<file path="src/rtl/seg7_scan.sv">
// Four-digit multiplexed 7-segment scanner with blank guard slots between digits
// and frame-synchronous, tear-free update of the displayed value.
module seg7_scan #(
    parameter int unsigned PRESCALE = 4,
    parameter int unsigned GUARD    = 1
) (
    input  logic        i_clk,
    input  logic        i_rst,
    input  logic        i_enable,
    input  logic        i_load,
    input  logic [15:0] iv_value,
    input  logic [3:0]  iv_blank,
    output logic [6:0]  ov_seg,
    output logic [3:0]  ov_an,
    output logic        o_frame
);

    localparam logic [15:0] PreLoad   = 16'(PRESCALE - 1);
    localparam logic [15:0] GuardLoad = 16'(GUARD - 1);

    typedef enum logic [1:0] {StIdle, StOn, StGuard} state_e;

    state_e      state_q, state_d;
    logic [1:0]  idx_q, idx_d;
    logic [15:0] cnt_q, cnt_d;
    logic [15:0] pend_q, pend_d;
    logic        pend_v_q, pend_v_d;
    logic [15:0] shadow_q, shadow_d;
    logic [6:0]  seg_q, seg_d;
    logic [3:0]  an_q, an_d;
    logic        frame_q, frame_d;

    function automatic logic [6:0] seg_decode(input logic [3:0] nib);
        logic [6:0] s;
        case (nib)
            4'h0: s = 7'h3F;
            4'h1: s = 7'h06;
            4'h2: s = 7'h5B;
            4'h3: s = 7'h4F;
            4'h4: s = 7'h66;
            4'h5: s = 7'h6D;
            4'h6: s = 7'h7D;
            4'h7: s = 7'h07;
            4'h8: s = 7'h7F;
            4'h9: s = 7'h6F;
            4'hA: s = 7'h77;
            4'hB: s = 7'h7C;
            4'hC: s = 7'h39;
            4'hD: s = 7'h5E;
            4'hE: s = 7'h79;
            default: s = 7'h71;
        endcase
        return s;
    endfunction

    always_comb begin
        state_d  = state_q;
        idx_d    = idx_q;
        cnt_d    = cnt_q;
        pend_d   = pend_q;
        pend_v_d = pend_v_q;
        shadow_d = shadow_q;
        frame_d  = 1'b0;

        if (i_load) begin
            pend_d   = iv_value;
            pend_v_d = 1'b1;
        end

        unique case (state_q)
            StIdle: begin
                idx_d = 2'd0;
                cnt_d = 16'd0;
                if (i_load) shadow_d = iv_value;
                if (i_enable) begin
                    state_d = StOn;
                    cnt_d   = PreLoad;
                end
            end
            StOn: begin
                if (!i_enable) begin
                    state_d = StIdle;
                    idx_d   = 2'd0;
                    cnt_d   = 16'd0;
                end else if (cnt_q == 16'd0) begin
                    state_d = StGuard;
                    cnt_d   = GuardLoad;
                end else begin
                    cnt_d = cnt_q - 16'd1;
                end
            end
            StGuard: begin
                if (!i_enable) begin
                    state_d = StIdle;
                    idx_d   = 2'd0;
                    cnt_d   = 16'd0;
                end else if (cnt_q == 16'd0) begin
                    state_d = StOn;
                    idx_d   = idx_q + 2'd1;
                    cnt_d   = PreLoad;
                    // Frame boundary: the only point where the shown value may change
                    if (idx_q == 2'd3) begin
                        frame_d = 1'b1;
                        if (i_load) begin
                            shadow_d = iv_value;
                        end else if (pend_v_q) begin
                            shadow_d = pend_q;
                        end
                        pend_v_d = 1'b0;
                    end
                end else begin
                    cnt_d = cnt_q - 16'd1;
                end
            end
            default: begin
                state_d = StIdle;
                idx_d   = 2'd0;
                cnt_d   = 16'd0;
            end
        endcase
    end

    // Outputs are registered from next-state so they track the FSM without extra lag
    always_comb begin
        seg_d = 7'h00;
        an_d  = 4'hF;
        if (state_d == StOn) begin
            an_d = ~(4'b0001 << idx_d);
            if (!iv_blank[idx_d]) seg_d = seg_decode(shadow_d[{idx_d, 2'b00} +: 4]);
        end
    end

    always_ff @(posedge i_clk or posedge i_rst) begin
        if (i_rst) begin
            state_q  <= StIdle;
            idx_q    <= 2'd0;
            cnt_q    <= 16'd0;
            pend_q   <= 16'd0;
            pend_v_q <= 1'b0;
            shadow_q <= 16'd0;
            seg_q    <= 7'h00;
            an_q     <= 4'hF;
            frame_q  <= 1'b0;
        end else begin
            state_q  <= state_d;
            idx_q    <= idx_d;
            cnt_q    <= cnt_d;
            pend_q   <= pend_d;
            pend_v_q <= pend_v_d;
            shadow_q <= shadow_d;
            seg_q    <= seg_d;
            an_q     <= an_d;
            frame_q  <= frame_d;
        end
    end

    assign ov_seg  = seg_q;
    assign ov_an   = an_q;
    assign o_frame = frame_q;

endmodule

</file>
<file path="config.mk">
export PLATFORM = asap7
export DESIGN_NAME = seg7_scan
export DESIGN_NICKNAME = d
export VERILOG_FILES = /design/src/rtl/seg7_scan.sv
export SDC_FILE = /design/constraint.sdc
export NUM_CORES = 1
export LEC_CHECK = 0
export BUFFER_PORTS_ARGS = -buffer_cell BUFx2_ASAP7_75t_R
export CAP_MARGIN = 0
export CORE_MARGIN = 1
export CORE_UTILIZATION = 50
export CORNER = BC
export CTS_BUF_LIST = BUFx8_ASAP7_75t_R
export DETAILED_ROUTE_END_ITERATION = 7
export PLACE_DENSITY = 0.7
export SETUP_SLACK_MARGIN = 2.0
export SYNTH_ARGS = -nofsm -noshare
export SYNTH_HDL_FRONTEND = slang
export SYNTH_SLANG_ARGS = --single-unit
</file>
<file path="constraint.sdc">
# times in ps, capacitances in fF
create_clock -name i_clk -period 356 [get_ports i_clk]
set_input_delay 53.4 -clock i_clk [delete_from_list [all_inputs] [get_ports i_clk]]
set_output_delay 53.4 -clock i_clk [all_outputs]
set_load 2 [all_outputs]
</file>
==> After elaboration in Yosys (flattened, before gate mapping) <==
Memories as Yosys holds them, arrays and structs flattened.
Index checks and enable logic that the tools add are counted.
{ "op_classes": {"addsub": 2, "magnitude_cmp": 1, "n_eq_ne": 4, "shift": 2, "n_mux": 37, "n_bitwise": 1, "reduce_logical": 2} }
{ "ops": {"columns": ["cell", "count"], "rows": [
  ["two-way mux 16 bit", 10],
  ["one-hot mux 16 bit (3 select lines)", 1],
  ["one-hot mux 16 bit (2 select lines)", 1],
  ["two-way mux 2 bit", 9],
  ["zero test 16 bit", 1],
  ["variable part select 16 x 5 -> 4 bit", 1],
  ["subtractor 16 x 1 -> 16 bit (second input constant)", 1],
  ["two-way mux 7 bit", 2],
  ["two-way mux 1 bit", 10],
  ["one-hot mux 2 bit (3 select lines)", 1],
  ["== test 2 x 1 -> 1 bit (second input constant)", 2],
  ["== test 2 bit (second input constant)", 2],
  ["two-way mux 4 bit", 1],
  ["inverter 4 bit", 1],
  ["one-hot mux 2 bit (2 select lines)", 1],
  ["left shift 1 x 2 -> 4 bit (first input constant)", 1],
  ["less-than comparator 2 x 3 -> 1 bit (second input constant)", 1],
  ["adder 2 x 1 -> 2 bit (second input constant)", 1],
  ["binary-select mux 1 bit (select 2 bit)", 1],
  ["zero test 2 bit", 1]
]} }
{ "totals": {"ff_bits": 65, "mem_bits_ro": 112, "inputBits": 24, "out_inout_bits": 12, "elab_cells": 59, "memories": 1} }
{ "memory_table": {"columns": ["memory", "words", "word_bits", "read_ports", "rd_clocked_by_memory_dff", "wr", "line_no", "text"], "rows": [
  ["(no name shown)", 16, 7, 1, 0, 0, "35", "case (nib)"]
]} }

==> Logic depth before layout (Yosys ltp) <==
Gate-level depths: netlist of run 1.
An unclocked memory read counts as a cell.
{ "logic_depth": {"depth_word": 10, "depth_mapped": 14, "ltp_nobuf": 10} }

==> Worst setup path after synthesis of run 1 <==
No wires, ideal clock.
{ "synth_path": {"kind": "reg2reg", "from": "register cnt_q[0]", "to": "register seg_q[0], in the netlist ov_seg[0]", "setup_time_ps": 14.8, "arrival_time_ps": 308.0, "t_required_ps": 341.2, "setup_slack_ps": 33.2, "stages_incl_launch_ff": 14, "path_buffers": 4, "period_less_slack_ps": 322.8, "cell_sequence": "DFFASRHQNx1 -> AND4x2 -> AND4x1 -> BUFx6f -> OR4x1 -> AND3x1 -> BUFx6f -> BUFx12f -> NOR3x1 -> OR4x1 -> BUFx6f -> XNOR2x1 -> NAND3x1 -> AND3x1"} }
{ "synth_via": {"elab_chain_len": 8, "elab_cells_between_ends": 19, "classes_between": "1 x eq/ne; 1 x shift; 15 x mux; 1 x reduce/logical; 1 x memory"} }
{ "synth_rtl": {"columns": ["item", "line_no", "text"], "rows": [
  ["start: declaration", "25", "logic [15:0] cnt_q, cnt_d;"],
  ["start signal: assignment", "147", "cnt_q <= cnt_d;"],
  ["zero test 16 bit *", "85, 97", null],
  ["two-way mux 16 bit / two-way mux 2 bit (equally long branches)", "97", "end else if (cnt_q == 16'd0) begin"],
  ["two-way mux 16 bit / two-way mux 2 bit (equally long branches)", "93", "if (!i_enable) begin"],
  ["one-hot mux 16 bit (2 select lines) / one-hot mux 2 bit (2 select lines) (equally long branches)", "70", "unique case (state_q)"],
  ["variable part select 16 x 5 -> 4 bit / binary-select mux 1 bit (select 2 bit) (equally long branches)", "129", "if (!iv_blank[idx_d]) seg_d = seg_decode(shadow_d[{idx_d, 2'b00} +: 4]);"],
  ["memory read (16 x 7 bit) / two-way mux 1 bit (equally long branches)", null, null],
  ["two-way mux 7 bit", "129", null],
  ["two-way mux 7 bit *", "127", "if (state_d == StOn) begin"],
  ["net seg_d[0]", "29", "logic [6:0] seg_q, seg_d;"],
  ["end signal: assignment", "151", "seg_q <= seg_d;"],
  ["end: declaration", "29", null]
]} }
Mark *: on every way through the listed nets, which the timed path passes. The rest lies on a longest branch. The select of a mux whose other input is x is not followed.
A chain may end at the register's enable or synchronous reset.

==> Final worst setup path of run 1 <==
{ "layout_path": {"from": "register cnt_q[1]", "to": "register seg_q[0], in the netlist ov_seg[0]"} }
Same word-level chain as after synthesis.

==> qor.csv, run 1 <==
metric,value,unit
finalSetupTns,0,ps
num_rows,40,
drt_iter0_markers,74,
post-route-period-util,97.0,%
slowest_delay,51,ps
reg2reg_from,cnt_q[1],
coreArea,120,sq um
pin_count,36,
via_per_inst,7.00,
worstPathRequired,383,ps
initial_core_util,51.5,%
clock_sinks,65,
pwr-share-comb,60.4,%
switchingPower,0.000709,W
track_usage,8.74,%
critPathCaptureType,flip-flop,
die_h,13.1,um
p_int,0.00101,W
avgSynthCellArea,0.145,sq um
cts_buffers,9,
seq_area_frac_synth,40.0,%
cts-root-buf,BUFx8,
synth_area,61.6,sq um
switching_share,41.4,%
maxCapViolCount,0,
antenna_cells,0,
netlist_instances,426,
dieArea,172,sq um
slowest_stage,DFFASRHQNx1,
tightestPinTransition,129,ps
hold_slack,33.1,ps
power,0.00171,W
cp_num_buf_inv,2,
nFillCells,637,
worst_ep_arrival_time,372,ps
cp_num_cells,11,
ir_worst_vdd,9.11,mV
max_clock_freq,2900,MHz
crit_path_end,ov_seg[0],
nNetsFinal,540,
firstDrtPassIters,4,
vias,4210,
rrSetupSlack,11,ps
setup_viol,0,
ant_nets,0,
grt_max_degree,38,
grt_pass1_wl,1.91,mm
overflow,0,
period_minus_slack,345,ps
dpl.hpwl,790,um
status,"finished, final reports clean",
gp_congestion,0.531,
yosys_warnings,1,
skew,2.42,ps
worst-setup-path-type,flip-flop to flip-flop,
seqPwrFrac,24.8,%
wl_per_cell,1.92,um
reg2reg_depth,11,
grt_pass1_vias,4073,
setup_slack,10.7,ps
final_cell_mix,"DFFASRHQNx1, TIEHIx1, INVx1, AND2x2, BUFx2",
power.share.clock,14.8,%
port_buffers,35,
crit_path_start,cnt_q[1],
crit_family,simple AND/OR/NAND/NOR gates,
wl,1.15,mm
path_max_fanout,16,
start_kind,flip-flop,
reg2reg_to,ov_seg[0],
htreeDepth,3,
ys_ff_latch,65,
synth.distinct_cells,35,
die_w,13.1,um
rsz0062_at_grt,no,
pre_cts_ws,6.17,ps
holdCritPathClass,input pin to flip-flop,
final-max-slew-violation-count,0,
clock_latency,41,ps
relSlewSlack,59.6,%
hold_viol_final,0,
cts_tree,done,
power_density,24700,nW/um^2
fin_util,58.0,%
drive_gt1_share,30.9,%
crit_chain,AND4x2 -> AND4x1 -> BUFx3 -> OR4x1 -> AND3x1 -> BUFx3 -> NOR3x1 -> OR4x2 -> XNOR2x1 -> NAND3x1 -> AND3x1,
cts_buffer_depth,2,
p_leak,35.5,nW
holdBufCountCts,0,
clk_pin_slew_worst_paths,12,ps
drc_errors,0,
syn2layout_area_growth,12.5,%
worst min path at each step:
| stage | cells after the start | endpoint | slack (ps) | start |
|---|---|---|---|---|
| floorplan | 1 | cnt_q[15] | 35 | cnt_q[15] |
| global placement | 1 | cnt_q[15] | 37 | cnt_q[15] |
| detailed placement | 1 | cnt_q[15] | 38 | cnt_q[15] |
| CTS | 2 | cnt_q[0] | 32 | i_enable |
| global route | 2 | cnt_q[0] | 32 | i_enable |
| finish | 2 | cnt_q[0] | 33 | i_enable |
metrics by stage:
stage | cells | instance area, sq um
floorplan | 490 | 64.4
global placement | 585 | 67.0
detailed placement | 585 | 67.0
CTS | 601 | 69.3
global route | 601 | 69.3
finish | 601 | 69.3
Yosys cell counts:
master       count  area [sq um]
AO21x1           9         0.787
AND5x2           1         0.292
BUFx2           25          1.82
AOI211x1        17          2.97
INVx3            2         0.146
OR5x1            1         0.117
AOI21x1          4         0.467
OR4x1            4         0.408
INVx1           38          1.66
AO22x1          33          4.33
AND4x2           1         0.117
AND2x2          35          3.06
OR3x4            4         0.525
BUFx6f           6         0.875
BUFx3            3         0.262
OA21x2           9         0.919
BUFx12f          4          1.05
XNOR2x1          1         0.175
NOR3x1          13          2.08
AND4x1          12          1.22
XOR2x2           2         0.321
DFFASRHQNx1     65          24.6
OR3x1           32          2.80
NOR2x1           6         0.525
XNOR2x2          8          1.28
NAND2x1         29          2.54
OR3x2            1         0.102
AND3x1          14          1.22
OR2x2           19          1.66
OA211x2          6         0.700
OR4x2            1         0.117
OAI21x1          2         0.233
TIEHIx1          1        0.0437
AND5x1          17          1.98
NAND3x1          1         0.160
layer usage:
metal | part of all wire, % | wire (um) | track usage [%] | vias to the layer above
M7 | 0 | 0 | 0 | -
M6 | 0 | 0 | 0 | 0
M5 | 2.6 | 30 | 2.98 | 0
M4 | 8.8 | 102 | 2.08 | 29
M3 | 51 | 593 | 17.9 | 210
M2 | 37 | 426 | 19.9 | 2362
M1 | - | - | - | 1609
timing repair:
action	4_1_cts	5_1_grt
gates resized for setup	0	2
endpoints found under the setup margin	0	6
setup buffers	0	0
power groups by stage:
stage               Clock, W  Sequential, W  Combinational, W
floorplan                  0       0.000430           0.00102
finish              0.000254       0.000425           0.00104
global placement           0       0.000428           0.00102
CTS                 0.000257       0.000425           0.00103
detailed placement         0       0.000430           0.00103
global route        0.000265       0.000430           0.00108
worst register-to-register path, stage by stage (launching register included):
cell,delay [ps]
DFFASRHQNx1,51
AND4x2,39
AND4x1,32
BUFx3,20
OR4x1,14
AND3x1,24
BUFx3,29
NOR3x1,23
OR4x2,44
XNOR2x1,24
NAND3x1,14
AND3x1,19
area by class of cell:
cell class	instances	area (sq um)	area share, %
clock buffers	11	1.92	2.78
clock inverters	5	0.350	0.505
inverters	40	1.82	2.63
multi-input cells	282	31.2	45.0
flip-flops and latches	65	24.6	35.5
well taps	80	2.33	3.37
tie cells	65	2.84	4.10
repair buffers	53	4.24	6.12
kinds of logic after synthesis:
kind of cell	Yosys count	synth area share, %
DFF	65	40.0
AOI/OAI and AO/OA	80	16.9
xor gates and xnor gates	11	2.89
and+or+nand+nor	191	30.7
other	1	0.0710
buffers and inverters	78	9.44
registers in the layout (all words and copies together) (netlist names), 2 cells and up:
| name | count |
|---|---|
| cnt_q | 16 |
| idx_q | 2 |
| ov_an | 4 |
| ov_seg | 7 |
| pend_q | 16 |
| shadow_q | 16 |
| state_q | 2 |
(Power assumes the default switching activity.)
==> inputs of run 2 (changes only) <==
--- a/config.mk
+++ b/config.mk
@@ -12,6 +12,7 @@
 export CORNER = BC
 export CTS_BUF_LIST = BUFx8_ASAP7_75t_R
 export DETAILED_ROUTE_END_ITERATION = 7
+export MAX_ROUTING_LAYER = M5
 export PLACE_DENSITY = 0.7
 export SETUP_SLACK_MARGIN = 2.0
 export SYNTH_ARGS = -nofsm -noshare
==> run 2 against run 1 <==
Effect of this change:
- combinational power about the same
- flip-flop and latch count unchanged
- final cell count unchanged
- die area unchanged
- clock skew up 0.36 ps
- utilization down 0.17 points
==> qor.csv, run 2 (synthesis results as in run 1) <==
metric,value,unit
status,"finished, final reports clean",
ant_nets,0,
reg2reg_depth,11,
clk_pin_slew_worst_paths,11,ps
grt_pass1_vias,3970,
drc_errors,0,
coreArea,120,sq um
cts_resized,0,
seqPwrFrac,25.1,%
cts-root-buf,BUFx8,
fin_util,57.8,%
rsz0062_at_grt,yes,
grt_max_degree,38,
start_kind,flip-flop,
port_buffers,35,
initial_core_util,51.5,%
clock_sinks,65,
wl_m3,592,um
nNetsFinal,540,
worst-setup-path-type,flip-flop to flip-flop,
syn2layout_area_growth,12.1,%
reg2reg_to,ov_seg[0],
dieArea,172,sq um
setup_slack,11.0,ps
finalSetupTns,0,ps
clock_latency,40,ps
wl_per_cell,1.89,um
die_h,13.1,um
final_cell_mix,"DFFASRHQNx1, TIEHIx1, INVx1, AND2x2, BUFx2",
grt_pass1_wl,1.85,mm
pwr-share-comb,61.1,%
crit_path_start,cnt_q[1],
crit_path_end,ov_seg[0],
pre_cts_ws,7.28,ps
hold_viol_final,0,
place_inst,585,
vias,4231,
setup_viol,0,
tightestPinTransition,127,ps
drive_gt1_share,30.3,%
cts_buffer_depth,2,
worst_ep_arrival_time,371,ps
relSlewSlack,60.3,%
post-cts-setup-buffers,0,
num_rows,40,
maxCapViolCount,0,
switching_share,41.4,%
htreeDepth,3,
reg2reg_from,cnt_q[1],
path_max_fanout,16,
period_minus_slack,345,ps
critPathCaptureType,flip-flop,
pin_count,36,
via_per_inst,7.04,
holdBufCountCts,0,
holdCritPathClass,input pin to flip-flop,
layout_top_registers,"cnt_q x16, pend_q x16, shadow_q x16",
switchingPower,0.000701,W
dr_wl_m4,92,um
antenna_cells,0,
cts_buffers,9,
hp-start,i_enable,
wl,1.14,mm
final-max-slew-violation-count,0,
ir_worst_vdd,9.16,mV
stdcell_count,601,
rrSetupSlack,11,ps
p_leak,35.3,nW
dpl.hpwl,778,um
p_int,0.000992,W
post-route-period-util,96.9,%
drt_iter0_markers,87,
firstDrtPassIters,3,
gp_congestion,0.576,
m2_length,429,um
power.share.clock,13.8,%
cts_tree,done,
die_w,13.1,um
worstPathRequired,382,ps
skew,2.78,ps
max_clock_freq,2900,MHz
power_density,24500,nW/um^2
overflow,0,
hold_slack,34.5,ps
track_usage,11.0,%
-- run 2: cell count changes in the layout (fill, tap and decap cells not counted), sizes merged --
cell  delta
BUF      -1
INV      +1
-- run 2: cell type report --
class	count	area, sq um
clock buffer	10	1.75
clock inverter	6	0.321
fill	648	50.4
inverter	40	1.82
multi-input combinational	282	31.2
sequential	65	24.6
tap	80	2.33
tie	65	2.84
timing repair buffer	53	4.24
-- run 2: worst min path at each step --
stage | to | slack [ps] | depth (start not counted)
2_1_floorplan | cnt_q[15] | 35 | 1
3_3_place_gp | cnt_q[15] | 37 | 1
3_5_place_dp | cnt_q[15] | 38 | 1
4_1_cts | cnt_q[1] | 32 | 2
5_1_grt | cnt_q[1] | 33 | 2
6_report | cnt_q[1] | 34 | 2
-- run 2: power by group through the flow --
stage / clock network [W] / registers, W / logic (W)
2_1_floorplan: 0 / 0.000430 / 0.00102
3_3_place_gp: 0 / 0.000428 / 0.00102
3_5_place_dp: 0 / 0.000430 / 0.00103
4_1_cts: 0.000237 / 0.000425 / 0.00103
5_1_grt: 0.000245 / 0.000430 / 0.00108
6_report: 0.000233 / 0.000425 / 0.00103
-- run 2: critical path, cell delays in order (launching register included) --
cell and delay [ps]:
DFFASRHQNx1 51, AND4x2 38, AND4x1 31, BUFx3 20, OR4x1 14, AND3x1 24
BUFx3 29, NOR3x1 21, OR4x2 45, XNOR2x1 22, NAND3x1 14, AND3x1 19
-- run 2: per-stage QoR --
step           total power [W]  area [sq um]
6_report               0.00169          69.1
4_1_cts                0.00169          69.1
3_5_place_dp           0.00146          67.0
5_1_grt                0.00175          69.1
3_3_place_gp           0.00145          67.0
2_1_floorplan          0.00145          64.4
-- run 2: routing by layer --
| layer | track usage, % | share of wire, % | vias up |
|---|---|---|---|
| M1 | - | - | 1609 |
| M6 | - | 0 | 0 |
| M2 | 19.1 | 38 | 2400 |
| M7 | - | 0 | - |
| M3 | 17.7 | 52 | 199 |
| M4 | 2.18 | 8.1 | 23 |
| M5 | 2.18 | 2.1 | 0 |
==> inputs of run 3 (changes only) <==
--- a/config.mk
+++ b/config.mk
@@ -5,6 +5,7 @@
 export SDC_FILE = /design/constraint.sdc
 export NUM_CORES = 1
 export LEC_CHECK = 0
+export ABC_AREA = 1
 export BUFFER_PORTS_ARGS = -buffer_cell BUFx2_ASAP7_75t_R
 export CAP_MARGIN = 0
 export CORE_MARGIN = 1
@@ -13,7 +14,7 @@
 export CTS_BUF_LIST = BUFx8_ASAP7_75t_R
 export DETAILED_ROUTE_END_ITERATION = 7
 export MAX_ROUTING_LAYER = M5
-export PLACE_DENSITY = 0.7
+export PLACE_DENSITY = 0.79
 export SETUP_SLACK_MARGIN = 2.0
 export SYNTH_ARGS = -nofsm -noshare
 export SYNTH_HDL_FRONTEND = slang
==> run 3 against run 2 <==
Effect of this change:
- clock skew fell by 0.64 ps
- critical path depth up 4
- via count rose by 24%
- setup slack improved by 14 ps
- largest cell class unchanged
- largest power group unchanged
==> qor.csv, run 3 <==
metric,value,unit
wl_per_cell,1.88,um
yosysMostFrequentCell,NOR2x1,
vias,5233,
dr_wl_m4,110,um
start_kind,flip-flop,
overflow,0,
antenna_cells,0,
rsz0062_at_grt,no,
ant_nets,0,
synthTopCellsByCount,"NOR2x1, INVx1, OAI21x1",
drive_gt1_share,20.6,%
drt_iter0_markers,128,
drc_errors,0,
initial_core_util,51.2,%
grt_max_degree,49,
worst-setup-path-type,flip-flop to flip-flop,
netlist_instances,582,
wl_m3,733,um
holdPathEnd,pend_q[11],
nNetsFinal,704,
synth_area,73.6,sq um
maxCapViolCount,0,
clock_latency,41,ps
synth_top_area_share,33.5,%
yosys-top-cells-area,"DFFASRHQNx1, OAI21x1, NOR2x1",
max_clock_freq,3020,MHz
p_leak,41.2,nW
hold_depth,2,
die_h,14.1,um
top_usage_layer,M2,
gp_congestion,0.621,
rrSetupSlack,25,ps
num_rows,44,
period_minus_slack,331,ps
pre_cts_ws,28.5,ps
grt_use_m3,19.6,%
holdCritPathClass,input pin to flip-flop,
hold_viol_final,0,
die_w,14.1,um
reg2reg_depth,15,
track_usage,12.4,%
setup_slack,24.8,ps
reg2reg_from,cnt_q[0],
worst_ep_arrival_time,358,ps
regArea,24.6,sq um
cts_buffers,9,
status,"finished, final reports clean",
via_per_inst,6.79,
port_buffers,35,
coreArea,144,sq um
relSlewSlack,51.5,%
worstPathRequired,383,ps
ys.flop_type,DFFASRHQNx1,
avgSynthCellArea,0.126,sq um
cts_buffer_depth,2,
nFillCells,746,
ys_ff_latch,65,
ir_worst_vdd,5.73,mV
async_reset_ff_share,100,%
m2_length,571,um
post-route-period-util,93.0,%
yosys_warnings,1,
firstDrtPassIters,3,
tightestPinTransition,155,ps
power_density,24200,nW/um^2
layout_commonest_cell,NOR2x1,
hold_slack,28.8,ps
hp-start,iv_value[11],
grt_util_m4,1.98,%
layout_top_registers,"cnt_q x16, pend_q x16, shadow_q x16",
final_cell_mix,"NOR2x1, INVx1, OAI21x1, DFFASRHQNx1, TIEHIx1",
grt_pass1_vias,5049,
cts_tree,done,
skew,2.14,ps
use_m2,22.5,%
htreeDepth,3,
cts_resized,0,
synth.distinct_cells,33,
final-max-slew-violation-count,0,
holdBufCountCts,0,
finalSetupTns,0,ps
seq_area_frac_synth,33.5,%
grt_pass1_wl,2.43,mm
post-cts-setup-buffers,0,
syn2layout_area_growth,12.7,%
multi_input_area,43.2,sq um
clk_pin_slew_worst_paths,11,ps
wl,1.45,mm
critPathCaptureType,flip-flop,
setup_viol,0,
dpl.hpwl,1.13,mm
dieArea,200,sq um
clock_sinks,65,
pin_count,36,
cts-root-buf,BUFx8,
yosysTopAreaCell,DFFASRHQNx1,
path_max_fanout,8,
reg2reg_to,ov_seg[1],
[run 3: changes by cell type after synthesis, sizes merged, moves of 16 or more]
cell,delta
AND5,-18
AO32,+17
INV,+47
NAND2,+49
AOI211,-17
OAI21,+72
NOR2,+100
AOI21,+51
AO22,-33
OR3,-37
BUF,-16
OR2,-19
[run 3: final cells by class]
cell class                 instances  area share, %
clock inverter                     2          0.193
tie                               65           3.43
multi-input combinational        407           52.1
tap                               88           3.09
timing repair buffer              45           4.20
sequential                        65           29.7
inverter                          87           4.75
clock buffer                      12           2.53
[run 3: critical path, stage by stage, from the launching register on]
cell	delay, ps
DFFASRHQNx1	52
NAND2x2	20
NOR2x2	21
NAND2x2	19
NOR3x2	23
INVx2	12
NAND2x1	8
AOI21x1	24
NOR2x1	31
NAND2x1	19
NAND2x1	9
NOR2x1	18
NOR2x1	21
NAND2x2	17
NAND2x2	9
NOR2x2	7
[run 3: how the worst max path moves through the flow]
stage                         from        end
after floorplan           cnt_q[0]  ov_seg[1]
after global placement    cnt_q[0]  ov_seg[1]
after detailed placement  cnt_q[0]  ov_seg[3]
after CTS                 cnt_q[0]  ov_seg[1]
after global routing      cnt_q[0]  ov_seg[1]
final                     cnt_q[0]  ov_seg[1]
[run 3: cell families (layout without fill, tap and decap cells)]
| logic type | Yosys count | after routing | share of synthesized area, % |
|---|---|---|---|
| other | 1 | 65 | 0.0595 |
| and+or+nand+nor | 221 | 221 | 29.8 |
| DFF | 65 | 65 | 33.5 |
| AOI/OAI and AO/OA | 182 | 182 | 28.0 |
| buffers and inverters | 109 | 146 | 7.73 |
| xor gates and xnor gates | 4 | 4 | 0.872 |
[run 3: layer usage]
metal  up-vias  share of wire, %
M3         287                51
M6           0                 0
M2        2913                39
M4          30               7.6
M5           0               2.3
M1        2003                 -
M7           -                 0
[run 3: through the flow]
step	cells	total power, W	util, %	cell area [sq um]
after global routing	771	0.00208	57.7	82.9
after CTS	771	0.00200	57.7	82.9
after detailed placement	757	0.00174	56.1	80.7
final	771	0.00200	57.7	82.9
after global placement	757	0.00172	56.1	80.7
after floorplan	646	0.00162	-	76.4
[run 3: report_power, final]
part	internal [W]	leakage [nW]	switching, W
clock network	0.000154	1.94	0.000104
registers	0.000359	7.22	0.0000997
logic	0.000451	32.0	0.000837
